File: src/rtl/mem_arbiter.sv
// Shared memory-port arbiter: fetch, data-read and data-write requesters take
// turns on one port, write > read > fetch, with fetch anti-starvation and an access timeout.
module mem_arbiter #(
  parameter int WIDTH        = 32,
  parameter int STARVE_LIMIT = 4,
  parameter int TIMEOUT      = 255
) (
  input  logic             clock,
  input  logic             reset,
  input  logic [WIDTH-1:0] ia,
  input  logic             ia_enable,
  output logic [WIDTH-1:0] iv,
  output logic             iv_valid,
  input  logic [WIDTH-1:0] da_in,
  input  logic             da_in_enable,
  output logic [WIDTH-1:0] dv_in,
  output logic             dv_in_valid,
  input  logic [WIDTH-1:0] da_out,
  input  logic             da_out_enable,
  input  logic [WIDTH-1:0] dv_out,
  output logic             dv_out_valid,
  output logic [WIDTH-1:0] mem_address,
  output logic [WIDTH-1:0] mem_wdata,
  output logic             mem_read,
  output logic             mem_write,
  input  logic [WIDTH-1:0] mem_rdata,
  input  logic             mem_ack,
  output logic [2:0]       grant,
  output logic             bus_error
);

  localparam int SW = (STARVE_LIMIT < 1) ? 1 : $clog2(STARVE_LIMIT + 1);
  // The wait counter only has to reach TIMEOUT-1: the TIMEOUT-th cycle decides.
  localparam int WW = (TIMEOUT < 2) ? 1 : $clog2(TIMEOUT);

  localparam logic [SW-1:0] STARVE_MAX = SW'(STARVE_LIMIT);
  localparam logic [WW-1:0] WAIT_LAST  = WW'(TIMEOUT - 1);

  localparam logic [1:0] ST_IDLE    = 2'd0;
  localparam logic [1:0] ST_ACCESS  = 2'd1;
  localparam logic [1:0] ST_RELEASE = 2'd2;

  localparam logic [2:0] GNT_NONE  = 3'b000;
  localparam logic [2:0] GNT_FETCH = 3'b001;
  localparam logic [2:0] GNT_READ  = 3'b010;
  localparam logic [2:0] GNT_WRITE = 3'b100;

  logic [1:0]       state_r;
  logic [SW-1:0]    starve_r;
  logic [SW-1:0]    starve_nxt_s;
  logic [WW-1:0]    wait_r;
  logic [2:0]       win_s;
  logic [WIDTH-1:0] win_addr_s;
  logic             ack_s;
  logic             expire_s;
  logic             done_s;
  logic [WIDTH-1:0] rdata_s;

  // Arbitration winner among the current enables.
  always_comb begin
    win_s      = GNT_NONE;
    win_addr_s = {WIDTH{1'b0}};
    if (ia_enable && (starve_r == STARVE_MAX)) begin
      win_s      = GNT_FETCH;
      win_addr_s = ia;
    end else if (da_out_enable) begin
      win_s      = GNT_WRITE;
      win_addr_s = da_out;
    end else if (da_in_enable) begin
      win_s      = GNT_READ;
      win_addr_s = da_in;
    end else if (ia_enable) begin
      win_s      = GNT_FETCH;
      win_addr_s = ia;
    end else begin
      win_s      = GNT_NONE;
      win_addr_s = {WIDTH{1'b0}};
    end
  end

  // Fetch starvation count: grows each time fetch waits while another requester wins.
  always_comb begin
    starve_nxt_s = starve_r;
    if (state_r == ST_IDLE) begin
      if (!ia_enable || (win_s == GNT_FETCH)) begin
        starve_nxt_s = {SW{1'b0}};
      end else if (starve_r != STARVE_MAX) begin
        starve_nxt_s = starve_r + SW'(1);
      end else begin
        starve_nxt_s = starve_r;
      end
    end else begin
      starve_nxt_s = starve_r;
    end
  end

  // Completion of the current access: acknowledged or timed out.
  always_comb begin
    ack_s    = 1'b0;
    expire_s = 1'b0;
    if (state_r == ST_ACCESS) begin
      ack_s    = mem_ack;
      expire_s = !mem_ack && (wait_r == WAIT_LAST);
    end else begin
      ack_s    = 1'b0;
      expire_s = 1'b0;
    end
    done_s  = ack_s || expire_s;
    rdata_s = ack_s ? mem_rdata : {WIDTH{1'b0}};
  end

  // Transaction state machine.
  always_ff @(posedge clock) begin
    if (reset) begin
      state_r <= ST_IDLE;
    end else begin
      case (state_r)
        ST_IDLE: begin
          if (win_s != GNT_NONE) begin
            state_r <= ST_ACCESS;
          end
        end
        ST_ACCESS: begin
          if (done_s) begin
            state_r <= ST_RELEASE;
          end
        end
        ST_RELEASE: state_r <= ST_IDLE;
        default:    state_r <= ST_IDLE;
      endcase
    end
  end

  // Starvation counter register.
  always_ff @(posedge clock) begin
    if (reset) begin
      starve_r <= {SW{1'b0}};
    end else begin
      starve_r <= starve_nxt_s;
    end
  end

  // Counts ACCESS cycles spent waiting on mem_ack.
  always_ff @(posedge clock) begin
    if (reset) begin
      wait_r <= {WW{1'b0}};
    end else if ((state_r == ST_ACCESS) && !done_s) begin
      wait_r <= wait_r + WW'(1);
    end else begin
      wait_r <= {WW{1'b0}};
    end
  end

  // Grant, latched address/data and memory strobes for the owning requester.
  always_ff @(posedge clock) begin
    if (reset) begin
      grant       <= GNT_NONE;
      mem_address <= {WIDTH{1'b0}};
      mem_wdata   <= {WIDTH{1'b0}};
      mem_read    <= 1'b0;
      mem_write   <= 1'b0;
    end else begin
      case (state_r)
        ST_IDLE: begin
          if (win_s != GNT_NONE) begin
            grant       <= win_s;
            mem_address <= win_addr_s;
            mem_read    <= (win_s != GNT_WRITE);
            mem_write   <= (win_s == GNT_WRITE);
            if (win_s == GNT_WRITE) begin
              mem_wdata <= dv_out;
            end
          end
        end
        ST_ACCESS: begin
          if (done_s) begin
            grant     <= GNT_NONE;
            mem_read  <= 1'b0;
            mem_write <= 1'b0;
          end
        end
        ST_RELEASE: begin
          grant     <= GNT_NONE;
          mem_read  <= 1'b0;
          mem_write <= 1'b0;
        end
        default: begin
          grant     <= GNT_NONE;
          mem_read  <= 1'b0;
          mem_write <= 1'b0;
        end
      endcase
    end
  end

  // Completion pulses and returned read data; iv/dv_in hold between transactions.
  always_ff @(posedge clock) begin
    if (reset) begin
      iv           <= {WIDTH{1'b0}};
      dv_in        <= {WIDTH{1'b0}};
      iv_valid     <= 1'b0;
      dv_in_valid  <= 1'b0;
      dv_out_valid <= 1'b0;
    end else begin
      iv_valid     <= 1'b0;
      dv_in_valid  <= 1'b0;
      dv_out_valid <= 1'b0;
      if (done_s) begin
        case (grant)
          GNT_FETCH: begin
            iv       <= rdata_s;
            iv_valid <= 1'b1;
          end
          GNT_READ: begin
            dv_in       <= rdata_s;
            dv_in_valid <= 1'b1;
          end
          GNT_WRITE: dv_out_valid <= 1'b1;
          default: begin
          end
        endcase
      end
    end
  end

  // Sticky timeout flag, cleared only by reset.
  always_ff @(posedge clock) begin
    if (reset) begin
      bus_error <= 1'b0;
    end else if (expire_s) begin
      bus_error <= 1'b1;
    end
  end

endmodule

File: config.mk
export PLATFORM = asap7
export DESIGN_NAME = mem_arbiter
export DESIGN_NICKNAME = d
export VERILOG_FILES = /design/src/rtl/mem_arbiter.sv
export SDC_FILE = /design/constraint.sdc
export NUM_CORES = 1
export LEC_CHECK = 0
export BUFFER_PORTS_ARGS = -buffer_cell BUFx2_ASAP7_75t_R
export CAP_MARGIN = 40
export CORE_MARGIN = 2
export CORE_UTILIZATION = 40
export CORNER = BC
export CTS_BUF_LIST = BUFx4_ASAP7_75t_R
export DETAILED_ROUTE_END_ITERATION = 16
export GPL_TIMING_DRIVEN = 0
export MAX_ROUTING_LAYER = M5
export PLACE_DENSITY = 0.7
export SETUP_SLACK_MARGIN = 15.0
export SKIP_LAST_GASP = 1
export SYNTH_ARGS = -nofsm -noshare
export SYNTH_HDL_FRONTEND = slang
export SYNTH_SLANG_ARGS = --single-unit
File: constraint.sdc
# times in ps, capacitances in fF
create_clock -name clock -period 265 [get_ports clock]
set_input_delay 26.5 -clock clock [delete_from_list [all_inputs] [get_ports clock]]
set_output_delay 26.5 -clock clock [all_outputs]
set_load 10 [all_outputs]
==> results.py, run 1 <==
metrics = {
    "outcome": {
        "status": "completed",
    },
    "yosys": {
        "synth_top_area_share": 0.3819,
        "synth.top_cells.by_area": "DFFHQNx1 (38%), OA21x2 (8.7%), INVx1 (6.8%), OA211x2 (6.6%), OA31x2 (6.3%)",
        "synth_cell_types": 28,
        "synth_compound_area_frac": 0.3847,
        "synthCells": 876,
        "ys_ff_latch": 149,
        "synth-warning-count": 1,
        "synth-simple-area-share": 0.1016,
        "synthAdderAreaFrac": 0,
        "synth_comb_area_leader": "compound AO/OA/AOI/OAI gates",
        "synth_flop_cell": "DFFHQNx1",
        "yosysTopAreaCell": "DFFHQNx1",
        "synth_nets": 1042,
        "netlist_area_um2": 113.8,
        "synth_xor_area_frac": 0.002819,
        "seq_area_frac_synth": 0.3819,
        "avgSynthCellArea_um2": 0.1299,
        "async_reset_ff_frac": 0,
    },
    "detailed_routing": {
        "drc": 0,
        "route.m4.wl_um": 546,
        "drt-m2-wl_um": 1334,
        "wl_per_cell_um": 2.418,
        "ant_nets": 0,
        "avgViaCountPerCell": 7.155,
        "drtIter0Drc": 233,
        "wl_um": 3603,
        "wl_m3_um": 1540,
        "via_count": 10660,
        "firstDrtPassIters": 4,
    },
    "pwr": {
        "powerDensity_nw_per_um2": 15860,
        "power_mw": 2.445,
        "p_leak_nw": 91.22,
        "ir_worst_vdd_uv": 5662,
    },
    "global_routing": {
        "grt_pass1_vias": 9917,
        "grt_max_degree": 17,
        "grtUsageTotal": 0.1256,
        "grt_overflow": 0,
        "grt_pass1_wl_um": 5332,
    },
    "clock_network": {
        "clock_path_buffers": 2,
        "numClockSinks": 149,
        "cts_made_buffers": 17,
        "cts_setup_buffers": 0,
        "clk_latency_ps": 57,
        "ctsResizeCount": 0,
        "clk_pin_slew_ps": 20,
        "cts_max_level": 4,
        "cts_tree": "done",
        "cts_root_buffer": "BUFx4",
    },
    "sta": {
        "finalClockSkew_ps": 3.945,
        "finalCritPeriodShare": 0.8660,
        "finalHoldViolCount": 0,
        "drv_slew": 0,
        "fin_crit_ps": 229.5,
        "finalSetupViolCount": 0,
        "clock.fmax_mhz": 4357,
        "worst_pin_slew_ps": 59.56,
        "relSlewSlack": 0.8139,
        "setup_ws_ps": 35.51,
        "rsz0062_at_grt": "false",
        "setup_tns_ps": 0,
    },
    "cells_and_area": {
        "final_cell_area_um2": 154.2,
        "area_delta_synth_final_pct": 35.52,
        "fin_nets": 1521,
        "drive_above_1_share": 0.5797,
        "diodes": 0,
    },
    "floorplan": {
        "start_util": 0.4113,
        "row_count": 61,
        "core_area_um2": 276.6,
        "io_pins": 303,
        "die_x_um": 20.86,
        "die_h_um": 20.86,
        "die_area_um2": 435.3,
    },
    "setup_path": {
        "arrival_ps": 203,
        "crit_type": "flop to primary output",
        "critPathRequiredTime_ps": 239,
        "cp-end-kind": "primary output",
        "startpoint_type": "flop",
        "reg2reg_depth": 7,
        "crit_fanout": 11,
    },
    "min_path": {
        "hp-class": "input pin to flop",
        "hold_depth": 3,
    },
    "place": {
        "placed_area_um2": 139.2,
        "io_buffers": 300,
        "pre_cts_ws_ps": 55.42,
        "dp_hpwl_um": 2772,
        "gp_congestion": 0.6725,
    },
    "flow_run": {
        "max-cap-violations": 0,
    },
}
logic make-up (layout without fill, tap and decap cells):
family / count (synthesis) / in the layout
AOI/OAI and AO/OA: 338 / 338
buffers and inverters: 268 / 760
DFF: 149 / 149
and+or+nand+nor: 119 / 119
xor gates and xnor gates: 2 / 2
placed cells by master (no fill, tap or decap), drive strengths merged:
cell type  synthesis  final
AND5               1      1
CKINVDC            0      1
OR5               35     35
AO22              32     32
AND3              39     39
AOI221            32     32
OR4                3      3
BUF               90    568
AOI21              1      1
AO32              36     36
XOR2               2      2
AO33               2      2
DFFHQN           149    149
AOI211             2      2
AND2              10     10
AND4               3      3
OR2                2      2
NOR2               8      8
OAI21              3      3
OA21              97     97
OA31              33     33
NAND2              9      9
AO21              36     36
OR3                9      9
OA211             64     64
INV              178    191
worst max-delay path, cell delays in order, from the launching register on:
cell and delay, ps:
DFFHQNx1 47, INVx1 24, BUFx2 29, BUFx2 18
BUFx2 25
cells in the mapped netlist, drive strengths merged, types with 9 or more instances:
master,number
OA31,33
OR5,35
DFFHQN,149
AO32,36
AOI221,32
OA21,97
AND3,39
AO22,32
OR3,9
AND2,10
NAND2,9
OA211,64
BUF,90
AO21,36
INV,178
where the power goes:
group / total (mW) / switching, mW / internal [mW]
registers: 0.981 / 0.0253 / 0.955
logic: 0.909 / 0.538 / 0.370
clock network: 0.556 / 0.357 / 0.198
total: 2.44 / 0.921 / 1.52
cell type report:
cell class                      instances  area, µm²
Fill cell                            1445      122.4
Clock buffer                           18      1.837
Sequential cell                       149      43.45
Timing Repair Buffer                  460      33.53
Buffer                                 90      6.882
Tap cell                              122      3.558
Inverter                              178      7.786
Clock inverter                         14      1.487
Multi-Input combinational cell        459      55.65
stage by stage:
step,hold slack [ps],cells,util
2_1_floorplan,37.58,876,-
6_report,5.807,1490,0.5574
3_5_place_dp,42.13,1298,0.5032
5_1_grt,3.311,1490,0.5574
4_1_cts,1.981,1490,0.5574
3_3_place_gp,42.24,1298,0.5032
sequential cells by signal, summed over array words and instances, names as in the netlist, 2 cells and up:
name	flops
dv_in	32
iv	32
mem_address	32
mem_wdata	32
wait_r	8
starve_r	3
grant	2
state_r	2
worst paths after layout:
| path | start | to | slack [ps] |
|---|---|---|---|
| worst min-delay path | reset | starve_r[2] | 6 |
| worst min register to register | grant[1] | dv_out_valid | 42 |
| worst max register to register | starve_r[0] | mem_address[27] | 45 |
| worst max-delay path | mem_write | grant[2] | 36 |
layer usage:
metal / share of wire / global-route usage / vias up
M1: - / - / 4108
M6: 0 / - / 0
M7: 0 / - / -
M4: 0.15 / 0.06326 / 156
M2: 0.37 / 0.2043 / 5575
M3: 0.43 / 0.1765 / 822
M5: 0.050 / 0.03118 / 0
timing repair:
item / CTS / global route
hold buffers: 160 / 0
endpoints found under the setup margin: 0 / 0
hold endpoints to repair: 121 / 0
No activity file was read; power rests on OpenSTA's default activity.
==> inputs of run 2 (changes only) <==
--- a/config.mk
+++ b/config.mk
@@ -15,6 +15,7 @@
 export GPL_TIMING_DRIVEN = 0
 export MAX_ROUTING_LAYER = M5
 export PLACE_DENSITY = 0.7
+export REMOVE_ABC_BUFFERS = 1
 export SETUP_SLACK_MARGIN = 15.0
 export SKIP_LAST_GASP = 1
 export SYNTH_ARGS = -nofsm -noshare
==> run 2 against run 1 <==
Effect of this change: sequential power is essentially flat; routed wire length shrank 4.7%; clock skew grew 0.54 ps; die area is the same; critical path type is now input pin to flop; largest cell class unchanged.
==> results.py, run 2 (synthesis gave the netlist of run 1 again) <==
metrics = {
    "cells_and_area": {
        "utilization": 0.5537,
        "fin_nets": 1467,
        "final_cell_area_um2": 153.1,
        "diodes": 0,
        "drive_above_1_share": 0.5708,
        "final_cell_mix": "BUFx2 (483), INVx1 (175), DFFHQNx1 (148)",
        "area_delta_synth_final_pct": 34.61,
        "layout_commonest_cell": "BUFx2",
        "instances_no_fill": 1436,
    },
    "detailed_routing": {
        "firstDrtPassIters": 4,
        "via_count": 10300,
        "drc": 0,
        "avgViaCountPerCell": 7.174,
        "wl_um": 3433,
        "drtIter0Drc": 311,
        "ant_nets": 0,
        "wl_per_cell_um": 2.391,
    },
    "floorplan": {
        "row_count": 61,
        "io_pins": 303,
        "die_area_um2": 435.3,
        "die_x_um": 20.86,
        "core_area_um2": 276.6,
        "die_h_um": 20.86,
        "start_util": 0.4113,
    },
    "global_routing": {
        "grtUsagem4": 0.04452,
        "m2_usage": 0.1908,
        "grtUsageTotal": 0.1201,
        "grt_pass1_vias": 9576,
        "grt_max_degree": 61,
        "grt_use_m3": 0.1767,
        "grt_pass1_wl_um": 5139,
        "busiest_layer": "M2",
        "grt_overflow": 0,
    },
    "sta": {
        "holdWs_ps": 3.783,
        "relSlewSlack": 0.4388,
        "drv_slew": 0,
        "finalHoldViolCount": 0,
        "finalSetupViolCount": 0,
        "clock.fmax_mhz": 4188,
        "fin_crit_ps": 238.8,
        "worst_pin_slew_ps": 179.6,
        "rsz0062_at_grt": "false",
        "finalClockSkew_ps": 4.488,
        "finalCritPeriodShare": 0.9010,
    },
    "clock_network": {
        "cts_tree": "done",
        "numClockSinks": 149,
        "clk_pin_slew_ps": 22,
        "clock_path_buffers": 2,
        "cts_made_buffers": 17,
        "cts_max_level": 4,
        "clk_latency_ps": 57,
        "cts_root_buffer": "BUFx4",
    },
    "setup_path": {
        "startpoint_type": "input pin",
        "crit_fanout": 44,
        "cp-end-kind": "flop",
        "critPathRequiredTime_ps": 310,
        "crit_type": "input pin to flop",
        "arrival_ps": 284,
        "regToRegSetupSlack_ps": 28,
    },
    "pwr": {
        "p_seq_frac": 0.402,
        "power_switching_uw": 928.1,
        "swShare": 0.3798,
        "powerDensity_nw_per_um2": 15950,
        "p_leak_nw": 90.87,
        "pwr-share-clk": 0.234,
        "ir_worst_vdd_uv": 4928,
        "cell_internal_pwr_mw": 1.515,
        "combPwrFrac": 0.364,
    },
    "place": {
        "io_buffers": 302,
        "dp_hpwl_um": 2357,
        "dpl.cell_count": 1222,
        "gp_congestion": 0.6218,
        "placed_area_um2": 135.4,
    },
    "min_path": {
        "hp-class": "input pin to flop",
    },
    "flow_run": {
        "max-cap-violations": 0,
    },
    "outcome": {
        "status": "completed",
    },
}
run 2: changes by cell type in the layout (fill, tap and decap cells not counted), sizes merged:
cell	before	now
INV	191	189
CKINVDC	1	4
BUF	568	513
run 2: final timing paths:
kind	from	end	cells after the start
worst max-delay path	reset	wait_r[3]	5
worst min-delay path	da_in[26]	mem_address[26]	4
worst min register to register	iv[7]	iv[7]	1
worst max register to register	starve_r[0]	mem_wdata[11]	4
run 2: routing by layer:
metal  part of all wire  routed length [µm]
M7                    0                   0
M6                    0                   0
M5                0.076                 261
M4                 0.12                 427
M3                 0.45                1535
M2                 0.35                1209
run 2: what timing repair did:
item                                   4_1_cts  5_1_grt
gates resized for setup                      6        5
gates cloned                                 0        0
hold buffers                               180        1
endpoints found under the hold margin      122        1
setup buffers                                1        0
pin swaps                                    1        0
setup endpoints to repair                  103       75
run 2: metrics by stage:
stage	TNS, ps	total power, mW	setup slack, ps
6_report	0	2.443	26.23
5_1_grt	0	2.509	17.56
4_1_cts	0	2.453	17.58
3_5_place_dp	-2717	1.833	-42.71
3_3_place_gp	-29180	1.818	-235.3
2_1_floorplan	-6366	1.616	-140.0
run 2: layout make-up:
cell class	instances	area, µm²
well taps	122	3.558
clock buffers	17	1.735
fillers	1376	123.4
clock inverters	15	2.347
multi-input cells	459	55.99
inverters	178	7.844
flip-flops and latches	149	43.46
repair buffers	496	38.21
run 2: worst max-delay path, stage by stage:
cell     delay (ps)
BUFx2            60
INVx3            62
BUFx16f          30
AND4x1           47
AND3x1           25
run 2: power by group through the flow:
stage / Combinational, mW / Clock (mW) / Sequential [mW]
2_1_floorplan: 0.602 / 0 / 1.01
3_3_place_gp: 0.802 / 0 / 1.02
3_5_place_dp: 0.816 / 0 / 1.02
4_1_cts: 0.890 / 0.581 / 0.983
5_1_grt: 0.921 / 0.602 / 0.986
6_report: 0.889 / 0.571 / 0.983
